## src/rtl/digdug_hs_pkg.sv

```systemverilog
// Shared constants for the DigDug hiscore transfer engine: state codes,
// transfer mode encoding and datapath widths.
package digdug_hs_pkg;

    localparam int ADDR_W = 11;
    localparam int CNT_W  = 12;

    typedef logic [2:0] state_t;

    localparam state_t ST_IDLE       = 3'd0;
    localparam state_t ST_PAUSE_WAIT = 3'd1;
    localparam state_t ST_RD_ADDR    = 3'd2;
    localparam state_t ST_RD_DATA    = 3'd3;
    localparam state_t ST_RD_HOLD    = 3'd4;
    localparam state_t ST_WR_WAIT    = 3'd5;
    localparam state_t ST_RELEASE    = 3'd6;

    localparam logic MODE_DUMP = 1'b0;
    localparam logic MODE_LOAD = 1'b1;

    // RAM 1 is 2 KiB, so the window address simply wraps at 11 bits.
    function automatic logic [ADDR_W-1:0] addr_inc(input logic [ADDR_W-1:0] a);
        return a + ADDR_W'(1);
    endfunction

endpackage

```

## src/rtl/digdug_hiscore_xfer.sv

```systemverilog
// Hiscore transfer engine: pauses the main CPUs, takes over work RAM 1 and
// streams a window of it to the host (dump) or from the host into it (load).
module digdug_hiscore_xfer
    import digdug_hs_pkg::*;
#(
    parameter logic [ADDR_W-1:0] HS_BASE = 11'h000,
    parameter int                HS_LEN  = 64
) (
    input  logic              CL,
    input  logic              RESET_N,
    input  logic              DUMP_START,
    input  logic              LOAD_START,
    input  logic              ABORT,
    output logic              BUSY,
    output logic              DONE,
    output logic              CPU_PAUSE,
    input  logic              CPU_PAUSED,
    output logic              hs_access,
    output logic [ADDR_W-1:0] hs_address,
    output logic              hs_write,
    output logic [7:0]        hs_data_in,
    input  logic [7:0]        hs_data_out,
    output logic [7:0]        DUMP_DATA,
    output logic              DUMP_VALID,
    input  logic              DUMP_READY,
    input  logic [7:0]        LOAD_DATA,
    input  logic              LOAD_VALID,
    output logic              LOAD_READY
);

    localparam logic [CNT_W-1:0] LEN_CNT  = CNT_W'(HS_LEN);
    localparam logic [CNT_W-1:0] LAST_IDX = CNT_W'(HS_LEN - 1);

    state_t           state;
    logic             mode;
    logic [CNT_W-1:0] count;
    logic             aborted;

    // hs_access is dropped on entry to RELEASE and CPU_PAUSE one cycle later,
    // so the CPUs never resume while this block still owns the RAM.
    always_ff @(posedge CL or negedge RESET_N) begin
        if (!RESET_N) begin
            state      <= ST_IDLE;
            mode       <= MODE_DUMP;
            count      <= '0;
            aborted    <= 1'b0;
            BUSY       <= 1'b0;
            DONE       <= 1'b0;
            CPU_PAUSE  <= 1'b0;
            hs_access  <= 1'b0;
            hs_address <= '0;
            hs_write   <= 1'b0;
            hs_data_in <= 8'h00;
            DUMP_DATA  <= 8'h00;
            DUMP_VALID <= 1'b0;
            LOAD_READY <= 1'b0;
        end else begin
            DONE <= 1'b0;
            if (ABORT && state != ST_IDLE && state != ST_RELEASE) begin
                DUMP_VALID <= 1'b0;
                LOAD_READY <= 1'b0;
                hs_write   <= 1'b0;
                hs_access  <= 1'b0;
                aborted    <= 1'b1;
                state      <= ST_RELEASE;
            end else begin
                case (state)
                    ST_IDLE: begin
                        if (DUMP_START || LOAD_START) begin
                            mode       <= DUMP_START ? MODE_DUMP : MODE_LOAD;
                            count      <= '0;
                            hs_address <= HS_BASE;
                            CPU_PAUSE  <= 1'b1;
                            BUSY       <= 1'b1;
                            state      <= ST_PAUSE_WAIT;
                        end
                    end
                    ST_PAUSE_WAIT: begin
                        if (CPU_PAUSED) begin
                            hs_access <= 1'b1;
                            if (mode == MODE_DUMP) begin
                                state <= ST_RD_ADDR;
                            end else begin
                                LOAD_READY <= 1'b1;
                                state      <= ST_WR_WAIT;
                            end
                        end
                    end
                    ST_RD_ADDR: begin
                        state <= ST_RD_DATA;
                    end
                    ST_RD_DATA: begin
                        DUMP_DATA  <= hs_data_out;
                        DUMP_VALID <= 1'b1;
                        state      <= ST_RD_HOLD;
                    end
                    ST_RD_HOLD: begin
                        if (DUMP_READY) begin
                            DUMP_VALID <= 1'b0;
                            count      <= count + CNT_W'(1);
                            hs_address <= addr_inc(hs_address);
                            if (count == LAST_IDX) begin
                                hs_access <= 1'b0;
                                state     <= ST_RELEASE;
                            end else begin
                                state <= ST_RD_ADDR;
                            end
                        end
                    end
                    // The address advances only after the write cycle so the
                    // strobe sees the address of the byte just accepted.
                    ST_WR_WAIT: begin
                        if (hs_write) begin
                            hs_write   <= 1'b0;
                            hs_address <= addr_inc(hs_address);
                            if (count == LEN_CNT) begin
                                hs_access <= 1'b0;
                                state     <= ST_RELEASE;
                            end else begin
                                LOAD_READY <= 1'b1;
                            end
                        end else if (LOAD_VALID && LOAD_READY) begin
                            hs_data_in <= LOAD_DATA;
                            hs_write   <= 1'b1;
                            LOAD_READY <= 1'b0;
                            count      <= count + CNT_W'(1);
                        end
                    end
                    ST_RELEASE: begin
                        CPU_PAUSE <= 1'b0;
                        BUSY      <= 1'b0;
                        DONE      <= ~aborted;
                        aborted   <= 1'b0;
                        state     <= ST_IDLE;
                    end
                    default: begin
                        state <= ST_IDLE;
                    end
                endcase
            end
        end
    end

endmodule

```

## config.mk

```make
export PLATFORM = ihp-sg13g2
export DESIGN_NAME = digdug_hiscore_xfer
export DESIGN_NICKNAME = d
export VERILOG_FILES = /design/src/rtl/digdug_hs_pkg.sv /design/src/rtl/digdug_hiscore_xfer.sv
export SDC_FILE = /design/constraint.sdc
export NUM_CORES = 1
export LEC_CHECK = 0
export ABC_AREA = 1
export BUFFER_PORTS_ARGS = -buffer_cell sg13g2_buf_2
export CAP_MARGIN = 15
export CORE_AREA = 20 20 108 111
export CTS_BUF_LIST = sg13g2_buf_16
export DETAILED_ROUTE_END_ITERATION = 10
export DIE_AREA = 0 0 128 131
export PLACE_DENSITY = 0.93
export SYNTH_ARGS = -nofsm -noshare
export SYNTH_HDL_FRONTEND = slang
export SYNTH_SLANG_ARGS = --single-unit
```

## constraint.sdc

```tcl
create_clock -name CL -period 3.2 [get_ports CL]
set_input_delay 0.32 -clock CL [delete_from_list [all_inputs] [get_ports CL]]
set_output_delay 0.32 -clock CL [all_outputs]
set_load 0.01 [all_outputs]
```

### Yosys cells after proc, flatten, opt, wreduce, memory -nomap -nowiden

Cells that the tools add are included.
Widths: inputs -> output; s select.

* input bits: 24
* output and inout port bits: 34
* word-level logic and storage cells: 110
* bits in registers: 50

* bitwise gates (word level): 3
* muxes and demuxes: 46
* reduce and logical (&&, ||, !) cells: 23
* add/sub/neg operators: 2
* eq/ne operators: 23

Operator list (count)
* $mux 12: 4
* $pmux 12 s3: 1
* $mux 11: 3
* $pmux 11 s3: 1
* $mux 1: 24
* $mux 3: 8
* $ne 3x3->1 const B: 8
* $pmux 3 s6: 1
* $reduce_and 5->1: 3
* $add 12x1->12 const B: 1
* $eq 12x6->1 const B: 1
* $eq 12x7->1 const B: 1
* $reduce_and 6->1: 2
* $reduce_bool 3->1: 4
* $add 11x1->11 const B: 1
* $ne 2x2->1 const B: 5
* $eq 3x3->1 const B: 3
* $ne 4x4->1 const B: 2
* $eq 3x2->1 const B: 2
* $pmux 1 s2: 3
* $reduce_and 3->1: 2
* $reduce_bool 2->1: 3
* $reduce_and 2->1: 2
* $reduce_and 4->1: 1
* other kinds (7): 11

### Depth between registers and ports, before layout

Gate-level depths: netlist of the first run.

* word-level depth: 5
* depth in mapped cells: 12
* mapped depth without buffers: 12

### Least setup slack after synthesis of the first run

OpenSTA, ideal clock, no wires.

* path type: register to register
* from: register state[1]
* to: register count[5]
* period minus slack after synthesis: 1.236 ns
* slack: 1.964 ns
* required time: 3.071 ns
* arrival time: 1.108 ns
* library setup time: 0.129 ns
* cell stages (with the launch flop): 11
* path buffers: 0
* cell sequence: dfrbpq_1 nand3_1 nand2_2 inv_2 nand2_2 o21ai_1 nor2_2 inv_4 nor2_2 nand4_1 o21ai_1

* word-level cells in the longest chain between the ends: 5
* elaborated cells between the ends (all ways): 15
* classes of those cells: 7 x eq/ne; 1 x mux; 1 x bitwise; 6 x reduce/logical

RTL lines
* start: declaration: RTL line digdug_hiscore_xfer.sv:34 `state_t state;`
* start signal: assignment: RTL line digdug_hiscore_xfer.sv:43 `state <= ST_IDLE;`
* start signal: assignment: RTL line digdug_hiscore_xfer.sv:65 `state <= ST_RELEASE;`
* start signal: assignment: RTL line digdug_hiscore_xfer.sv:75 `state <= ST_PAUSE_WAIT;`
* parallel branches: the longest is 5 deep, another holds $reduce_and 6->1
* end signal: assignment: RTL line digdug_hiscore_xfer.sv:100 `count <= count + CNT_W'(1);`
* end signal: assignment: RTL line digdug_hiscore_xfer.sv:126 `count <= count + CNT_W'(1);`
* end: declaration: RTL line digdug_hiscore_xfer.sv:36 `logic [CNT_W-1:0] count;`

Several ways; the timed one is not identified.
A chain may end at the register's enable or synchronous reset.

### Final worst setup path of the first run

* from: register state[1]
* to: register hs_address[3]

* word-level cells in the longest chain between the ends: 5
* elaborated cells between the ends (all ways): 14
* classes of those cells: 6 x eq/ne; 1 x mux; 1 x bitwise; 6 x reduce/logical

RTL lines
* parallel branches: the longest is 5 deep, another holds $reduce_and 5->1
* end signal: assignment: RTL line digdug_hiscore_xfer.sv:101 `hs_address <= addr_inc(hs_address);`
* end signal: assignment: RTL line digdug_hiscore_xfer.sv:115 `hs_address <= addr_inc(hs_address);`
* end: declaration: RTL line digdug_hiscore_xfer.sv:19 `output logic [ADDR_W-1:0] hs_address,`

Several ways; the timed one is not identified.

==> flow_summary.json, run 1 <==
{
  "seq_area_frac_synth_pct": 56.7,
  "skew_ns": 0.00793,
  "cp.required_ns": 3.23,
  "rows": 23,
  "ys_ff_latch": 50,
  "drv_slew": 0,
  "slew_headroom_pct": 80.1,
  "taps": 0,
  "period_needed_ns": 1.54,
  "crit_slowest_cell": "nand3_1",
  "wire_per_inst_um": 25.1,
  "antenna_found_initial": 0,
  "port_buffers": 57,
  "tns_ns": 0,
  "ctsHoldBuffers": 0,
  "hpwl_um": 6330,
  "dieWidth_um": 128,
  "cp_max_fo": 7,
  "hold_viol": 0,
  "htree_levels": 3,
  "clkLatencyLatePin_ns": 0.17,
  "syn-num-nets": 285,
  "synthFlopType": "dfrbpq_1",
  "drive_above_1_share_pct": 23.2,
  "drt-initial-drc-count": 168,
  "ir_drop_mv": 6.08,
  "cp_cell_sequence": "nand3_1 -> nand2_2 -> inv_2 -> nand2_2 -> o21ai_1 -> nor2_2 -> inv_1 -> nor3_1 -> nor2_1 -> nor3_1",
  "grtUsageTotal_pct": 7.11,
  "synthTopCellsByArea": "dfrbpq_1 (57%), mux2_1 (6.7%), nor2_1 (6.2%)",
  "start_kind": "register",
  "post-cts-setup-buffer-count": 0,
  "synthTopCellsByCount": "dfrbpq_1 (50), nor2_1 (37), inv_1 (33), nand2_1 (33)",
  "clk_pin_slew_worst_paths_ns": 0.02,
  "vias": 2070,
  "fanout_violations": 0,
  "die_h_um": 131,
  "min_period_over_period_pct": 48.1,
  "cp.arrival_ns": 1.56,
  "syn_to_final_growth_pct": 23.3,
  "timing.hold.ws_ns": 0.281,
  "fin_util_pct": 69.8,
  "dieArea_um2": 16800,
  "worstSetupPathType": "reg2reg",
  "grt_overflow": 0,
  "synth_top_area_share_pct": 56.7,
  "power_leakage_uw": 0.185,
  "status": "finished, final reports clean",
  "ys_types": 23,
  "vias_per_cell": 6.09,
  "finalSetupViolCount": 0,
  "worst_pin_slew_ns": 0.499,
  "end_kind": "register",
  "core_area_um2": 7640,
  "max_cap_viol_count": 0,
  "num-nets-final": 360,
  "wl_um": 8530,
  "yosys_warnings": 1,
  "clockBufferDepth": 2,
  "max_freq_ghz": 0.650,
  "syn_area_um2": 4320,
  "rsz0062_at_grt": "no",
  "syn_inst": 261,
  "synth_top_area_cell": "dfrbpq_1",
  "cts_made_buffers": 9,
  "hold_class": "reg2reg",
  "routabilityCongestion": 0.515,
  "fillers": 331,
  "avgSynthCellArea_um2": 16.6,
  "ant_nets": 0,
  "io_pins": 58,
  "clockRootBuffer": "buf_16",
  "grt_pass1_vias": 2021,
  "cts_tree": "done",
  "p_per_area_nw_per_um2": 436,
  "cts_resized": 0,
  "max_stage_delay_ns": 0.29,
  "grt_pass1_wl_um": 13200,
  "initial_core_util_pct": 56.6,
  "insertedDiodeCount": 0,
  "drt-pass1-iter-count": 4,
  "synth.most_common_cell": "dfrbpq_1",
  "drc": 0,
  "grt_max_degree": 9,
  "clock_sinks": 50
}
-- registers in the layout (all words and copies together) (netlist names) --
signal	cells
hs_address	11
hs_access	1
hs_data_in	8
aborted	1
DUMP_DATA	8
DUMP_VALID	1
state	3
DONE	1
count	12
hs_write	1
LOAD_READY	1
CPU_PAUSE	1
mode	1
-- per-layer routing --
metal	track usage [%]	routed length, µm	up-vias
Metal3	10.7	3630	80
Metal1	-	-	1060
Metal5	0	0	-
Metal4	0.437	407	0
Metal2	18.2	4490	930
-- cell type report --
| cell class | count | area (µm²) | share of cell area [%] |
|---|---|---|---|
| clock buffers | 9 | 408 | 7.66 |
| clock inverters | 6 | 32.7 | 0.613 |
| inverters | 37 | 216 | 4.05 |
| multi-input cells | 172 | 1640 | 30.8 |
| flip-flops and latches | 50 | 2450 | 45.9 |
| repair buffers | 66 | 582 | 10.9 |
-- final timing paths --
path / startpoint / end / slack (ns) / cells after the start
worst min-delay path: aborted / DONE / 0.28 / 1
worst min register to register: aborted / DONE / 0.28 / 1
worst max register to register: state[1] / hs_address[3] / 1.66 / 10
min in group asynchronous: RESET_N / hs_address[1] / 0.40 / 1
max in group asynchronous: RESET_N / state[0] / 2.00 / 4
worst max-delay path: state[1] / hs_address[3] / 1.66 / 10
-- worst max-delay path, delay by kind of cell, from the launching register on --
family                 cells  cell delay [ns]
AOI/OAI and AO/OA          1             0.09
and+or+nand+nor            7             0.91
buffers and inverters      2             0.15
DFF                        1             0.23
-- cells in the final DEF, fill, tap and decap left out, types with 9 or more instances in the layout --
cell type / n
buf_1: 9
nand2_1: 33
buf_2: 57
dfrbpq_1: 50
inv_1: 39
nor3_1: 13
mux2_1: 16
nor2b_1: 9
nor2_1: 37
o21ai_1: 14
buf_16: 9
a21oi_1: 16
-- where the power goes --
| group | total (µW) | switching, µW | internal [µW] |
|---|---|---|---|
| logic | 552 | 327 | 225 |
| registers | 1170 | 74.1 | 1100 |
| clock network | 599 | 185 | 414 |
| total | 2320 | 586 | 1740 |
-- metrics by stage --
| step | cell area [µm²] | setup slack (ns) | power (µW) | instances |
|---|---|---|---|---|
| global placement | 4890 | 1.84 | 1690 | 325 |
| detailed placement | 4890 | 1.78 | 1720 | 325 |
| floorplan | 4320 | 1.96 | 1490 | 261 |
| finish | 5330 | 1.66 | 2320 | 340 |
| global route | 5330 | 1.56 | 2420 | 340 |
| CTS | 5330 | 1.69 | 2330 | 340 |
-- logic make-up (layout without fill, tap and decap cells) --
| group | after synthesis | in the layout | synth area share (%) |
|---|---|---|---|
| compound gates | 37 | 37 | 8.27 |
| buf+inv | 39 | 118 | 5.33 |
| flops | 50 | 50 | 56.7 |
| mux | 16 | 16 | 6.72 |
| simple gates | 119 | 119 | 23.0 |
Note: power is estimated with default switching activity, not from simulation.
==> run 2: changes to the inputs <==
--- a/config.mk
+++ b/config.mk
@@ -8,11 +8,11 @@
 export ABC_AREA = 1
 export BUFFER_PORTS_ARGS = -buffer_cell sg13g2_buf_2
 export CAP_MARGIN = 15
-export CORE_AREA = 20 20 108 111
+export CORE_AREA = 20 20 115 118
 export CTS_BUF_LIST = sg13g2_buf_16
 export DETAILED_ROUTE_END_ITERATION = 10
-export DIE_AREA = 0 0 128 131
-export PLACE_DENSITY = 0.93
+export DIE_AREA = 0 0 135 138
+export PLACE_DENSITY = 0.86
 export SYNTH_ARGS = -nofsm -noshare
 export SYNTH_HDL_FRONTEND = slang
 export SYNTH_SLANG_ARGS = --single-unit
==> constraint.sdc (replaced) <==
create_clock -name CL -period 1.3 [get_ports CL]
set_input_delay 0.13 -clock CL [delete_from_list [all_inputs] [get_ports CL]]
set_output_delay 0.13 -clock CL [all_outputs]
set_load 0.01 [all_outputs]
==> run 2 against run 1 <==
  * Via count increased by 5.6%
  * Flip-flop and latch count unchanged
  * Setup slack worse by 1.6 ns
  * Wire length rose by 1.3%
  * Clock skew is 0.0030 ns lower
  * Critical path type unchanged
  * Worst hold slack got worse by 0.16 ns
  * Largest cell class unchanged
  * Total power rose to 2.5 times the previous value
  * Clock power grew 150%
==> flow_summary.json, run 2 (synthesized netlist as in run 1, its figures left out) <==
{
  "cts_made_buffers": 9,
  "intPower_uw": 4370,
  "status": "finished, final reports clean",
  "worst_pin_slew_ns": 0.242,
  "cp.required_ns": 1.35,
  "clkLatencyLatePin_ns": 0.16,
  "regArea_um2": 2460,
  "regMostFlops": "count",
  "wl_um": 8640,
  "cp.arrival_ns": 1.31,
  "fanout_violations": 0,
  "grt_pass1_vias": 2099,
  "power_leakage_uw": 0.249,
  "dp_slack_ns": 0.000945,
  "grt_overflow": 0,
  "core_area_um2": 8940,
  "clock_power_share_pct": 25.2,
  "end_kind": "register",
  "clockBufferDepth": 2,
  "max_freq_ghz": 0.793,
  "drt-initial-drc-count": 119,
  "drv_slew": 0,
  "drt-pass1-iter-count": 4,
  "period_needed_ns": 1.26,
  "hold_class": "in2reg",
  "clk_pin_slew_worst_paths_ns": 0.02,
  "htree_levels": 3,
  "cts_tree": "done",
  "p_sw_share_pct": 25.4,
  "multi_input_comb_area_um2": 1720,
  "hpwl_um": 6550,
  "start_kind": "register",
  "grtUsageTotal_pct": 6.25,
  "layout_common_cells": "buf_2 (60), dfrbpq_1 (45), nor2_1 (35)",
  "dieWidth_um": 135,
  "wire_per_inst_um": 23.6,
  "vias": 2185,
  "ir_drop_mv": 7.75,
  "skew_ns": 0.00488,
  "wl_metal4_um": 421,
  "ctsHoldBuffers": 0,
  "antenna_found_initial": 0,
  "top_regs": "count (12), hs_address (11)",
  "num-nets-final": 386,
  "largest_reg_flops": 12,
  "rows": 25,
  "finalWorstSetupSlack_ns": 0.0393,
  "dieArea_um2": 18600,
  "die_h_um": 138,
  "slew_headroom_pct": 90.4,
  "worstSetupPathType": "reg2reg",
  "final_common_cell": "buf_2",
  "clockRootBuffer": "buf_16",
  "routed.top_layer": "Metal5",
  "vias_per_cell": 5.97,
  "port_buffers": 57,
  "finalSetupViolCount": 0,
  "wl_metal2_um": 4610,
  "drc": 0,
  "power.switching_uw": 1490,
  "pwr-share-seq_pct": 49.3,
  "clock_sinks": 50,
  "cp_max_fo": 5,
  "max_cap_viol_count": 0,
  "min_period_over_period_pct": 97.0,
  "p_per_area_nw_per_um2": 1040,
  "syn_to_final_growth_pct": 30.4,
  "metal3_length_um": 3570,
  "insertedDiodeCount": 0,
  "taps": 0,
  "routabilityCongestion": 0.495,
  "tns_ns": 0,
  "drive_above_1_share_pct": 29.5,
  "grt_max_degree": 9,
  "ant_nets": 0,
  "grt_pass1_wl_um": 13100,
  "pwr-share-comb_pct": 25.5,
  "fillers": 437,
  "hold_viol": 0,
  "initial_core_util_pct": 48.4,
  "io_pins": 58
}
==> run 2: cell count changes in the layout (fill, tap and decap cells not counted), sizes merged <==
cell	delta
buf	+26
==> run 2: stage by stage <==
| step | instance area, µm² | total power [µW] | hold slack, ns | std cells | util, % |
|---|---|---|---|---|---|
| after floorplan | 4320 | 3670 | 0.202 | 261 | - |
| after global placement | 5050 | 4230 | 0.256 | 344 | 56.5 |
| after detailed placement | 5050 | 4290 | 0.256 | 344 | 56.5 |
| after CTS | 5490 | 5780 | 0.112 | 359 | 61.4 |
| after global routing | 5630 | 6100 | 0.117 | 366 | 63.0 |
| final | 5630 | 5860 | 0.117 | 366 | 63.0 |
==> run 2: routing by layer <==
layer | global-route usage [%] | vias up
Metal5 | 0 | -
Metal1 | - | 1106
Metal3 | 8.95 | 77
Metal4 | 0 | 3
Metal2 | 16.9 | 999
==> run 2: final timing paths <==
path                            start       endpoint  slack (ns)  cells past startpoint
min in group asynchronous     RESET_N       state[2]        0.19                      1
hold / removal             DUMP_START           mode        0.12                      2
max in group asynchronous     RESET_N       count[9]        0.71                      3
setup / recovery             state[2]  hs_address[7]        0.04                     12
hold reg to reg               aborted           DONE        0.26                      1
setup reg to reg             state[2]  hs_address[7]        0.04                     12
==> run 2: timing repair <==
item	4_1_cts	5_1_grt
setup buffers	0	7
hold endpoints to repair	0	0
gates resized for setup	1	26
setup endpoints to repair	2	19
pin swaps	0	10
==> run 2: layout make-up <==
type,count,share of cell area [%]
inverters,37,3.99
flip-flops and latches,50,43.6
multi-input cells,172,30.5
repair buffers,92,14.1
clock buffers,9,7.25
clock inverters,6,0.580
==> run 2: worst max-delay path, stage by stage, from the launching register on <==
cell,delay (ns)
dfrbpq_2,0.20
inv_2,0.04
nor2_2,0.11
inv_2,0.08
nor2_2,0.09
inv_2,0.06
o21ai_1,0.14
nor2_2,0.11
buf_1,0.09
nand2_2,0.03
nor2b_1,0.04
o21ai_1,0.11
nor2b_1,0.05
==> run 2: power by group through the flow <==
stage | combinational [µW] | clock, µW | sequential, µW
6_report | 1490 | 1480 | 2890
3_5_place_dp | 1410 | 0 | 2880
4_1_cts | 1420 | 1490 | 2870
5_1_grt | 1620 | 1550 | 2930
2_1_floorplan | 740 | 0 | 2930
3_3_place_gp | 1370 | 0 | 2870
==> run 3: changes to the inputs <==
--- a/config.mk
+++ b/config.mk
@@ -6,13 +6,13 @@
 export NUM_CORES = 1
 export LEC_CHECK = 0
 export ABC_AREA = 1
-export BUFFER_PORTS_ARGS = -buffer_cell sg13g2_buf_2
+export BUFFER_PORTS_ARGS = -buffer_cell sg13g2_buf_4
 export CAP_MARGIN = 15
 export CORE_AREA = 20 20 115 118
 export CTS_BUF_LIST = sg13g2_buf_16
 export DETAILED_ROUTE_END_ITERATION = 10
 export DIE_AREA = 0 0 135 138
-export PLACE_DENSITY = 0.86
+export PLACE_DENSITY = 0.88
 export SYNTH_ARGS = -nofsm -noshare
 export SYNTH_HDL_FRONTEND = slang
 export SYNTH_SLANG_ARGS = --single-unit
==> run 3 against run 2 <==
  * The flow now finishes with violations (setup timing)
  * Die area unchanged
  * Critical endpoint is now hs_address[1]
  * Clock skew decreased by 0.0027 ns
  * First-iteration DRC count up 39%
  * Sequential share of layout area shrank 2.6 points
  * Non-clock buffer count rose by 8
  * Setup slack got worse by 0.068 ns
  * Final cell count rose by 2.2%
==> flow_summary.json, run 3 (synthesized netlist as in run 1, its figures left out) <==
{
  "max_cap_viol_count": 0,
  "cp.required_ns": 1.31,
  "htree_levels": 3,
  "total_power_uw": 6090,
  "ant_nets": 0,
  "dieArea_um2": 18600,
  "power_leakage_uw": 0.242,
  "antenna_found_initial": 0,
  "clockRootBuffer": "buf_16",
  "stdcell_area_um2": 5990,
  "dieWidth_um": 135,
  "drt-initial-drc-count": 166,
  "insertedDiodeCount": 0,
  "fanout_violations": 0,
  "syn_to_final_growth_pct": 38.6,
  "finalWorstSetupSlack_ns": -0.0289,
  "routabilityCongestion": 0.488,
  "largest_reg_flops": 12,
  "grt_pass1_vias": 2059,
  "place_area_um2": 5290,
  "port_buffers": 57,
  "hold_class": "in2reg",
  "clockBufferDepth": 2,
  "vias_per_cell": 6.00,
  "dp.cells": 337,
  "top_regs": "count (12), hs_address (11)",
  "initial_core_util_pct": 48.4,
  "num-nets-final": 394,
  "cts_tree": "done",
  "layout_common_cells": "buf_4 (57), dfrbpq_1 (45), inv_1 (37)",
  "holdCritStartpoint": "DUMP_START",
  "cts_made_buffers": 9,
  "cp.arrival_ns": 1.33,
  "clock_sinks": 50,
  "wl_um": 9180,
  "skew_ns": 0.00216,
  "violations": "setup timing",
  "max_freq_ghz": 0.752,
  "r2r_cells": 10,
  "drv_slew": 0,
  "fillers": 381,
  "status": "complete, but fails checks",
  "ir_drop_mv": 10.8,
  "final_cells": 374,
  "finalSetupViolCount": 5,
  "ctsHoldBuffers": 0,
  "crit_path_end": "hs_address[1]",
  "r2r_setup_slack_ns": -0.03,
  "dp_slack_ns": -0.0408,
  "r2r_end": "hs_address[1]",
  "clk_pin_slew_worst_paths_ns": 0.02,
  "grt_overflow": 0,
  "hold_viol": 0,
  "reg2reg_from": "state[2]",
  "drt-pass1-iter-count": 4,
  "period_needed_ns": 1.33,
  "end_kind": "register",
  "worstSetupPathType": "reg2reg",
  "fin_util_pct": 67.0,
  "die_h_um": 138,
  "vias": 2244,
  "rows": 25,
  "p_per_area_nw_per_um2": 1020,
  "rsz0062_at_grt": "yes",
  "regMostFlops": "count",
  "grt_pass1_wl_um": 13700,
  "io_pins": 58,
  "min_period_over_period_pct": 102,
  "drive_above_1_share_pct": 29.1,
  "startpoint": "state[2]",
  "clkLatencyLatePin_ns": 0.16,
  "wire_per_inst_um": 24.5,
  "grtUsageTotal_pct": 6.55,
  "core_area_um2": 8940,
  "drc": 0,
  "worst_pin_slew_ns": 0.258,
  "start_kind": "register",
  "grt_max_degree": 9,
  "slew_headroom_pct": 89.7,
  "taps": 0,
  "cp_max_fo": 4,
  "hpwl_um": 6780,
  "final_common_cell": "buf_4"
}
-- run 3: cell types whose count changed in the layout (fill, tap and decap cells not counted) --
cell | previous run | this run
nand2_1 | 27 | 28
nor3_2 | 4 | 5
buf_1 | 31 | 34
buf_8 | 1 | 0
nor3_1 | 10 | 9
buf_2 | 60 | 9
buf_4 | 0 | 57
nand2_2 | 9 | 8
nor2_2 | 7 | 6
nor2_1 | 35 | 36
inv_1 | 34 | 37
inv_2 | 7 | 4
-- run 3: worst max-delay path, stage by stage (launching register included) --
cell and delay (ns):
dfrbpq_1 0.22, inv_2 0.06, nor2_2 0.10, inv_2 0.07
nor2_2 0.09, inv_1 0.07, o21ai_1 0.15, nor2_2 0.09
buf_1 0.08, buf_1 0.09, a221oi_1 0.16
-- run 3: metrics by stage --
step	hold WS [ns]	TNS (ns)
finish	0.124	-0.0645
global route	0.126	-0.962
CTS	0.122	0
detailed placement	0.266	-0.131
global placement	0.241	0
floorplan	0.202	0
-- run 3: repair_timing --
action	4_1_cts	5_1_grt
endpoints found under the setup margin	6	23
setup buffers	0	22
gates resized for setup	4	20
pin swaps	0	16
-- run 3: layout make-up --
cell class,count,area (µm²),share of cell area (%)
Sequential cell,50,2460,41.0
Multi-Input combinational cell,172,1720,28.6
Timing Repair Buffer,100,1160,19.3
Clock buffer,9,408,6.81
Inverter,37,220,3.66
Clock inverter,6,32.7,0.545
-- run 3: routing by layer --
| layer | vias up | GRT usage [%] | routed length [µm] |
|---|---|---|---|
| Metal1 | 1123 | - | - |
| Metal2 | 1000 | 18.0 | 4890 |
| Metal3 | 121 | 9.08 | 3620 |
| Metal4 | 0 | 0.123 | 670 |
| Metal5 | - | 0 | 0 |
-- run 3: power by group --
part	total [µW]	internal [µW]	switching [µW]
Clock	1460	1020	446
Sequential	2920	2720	199
Combinational	1710	823	891
-- run 3: how the worst min path moves through the flow --
stage | endpoint | slack [ns] | depth (start not counted)
after floorplan | mode | 0.20 | 1
after global placement | DONE | 0.24 | 1
after detailed placement | DONE | 0.27 | 1
after CTS | mode | 0.12 | 2
after global routing | mode | 0.13 | 2
final | mode | 0.12 | 2
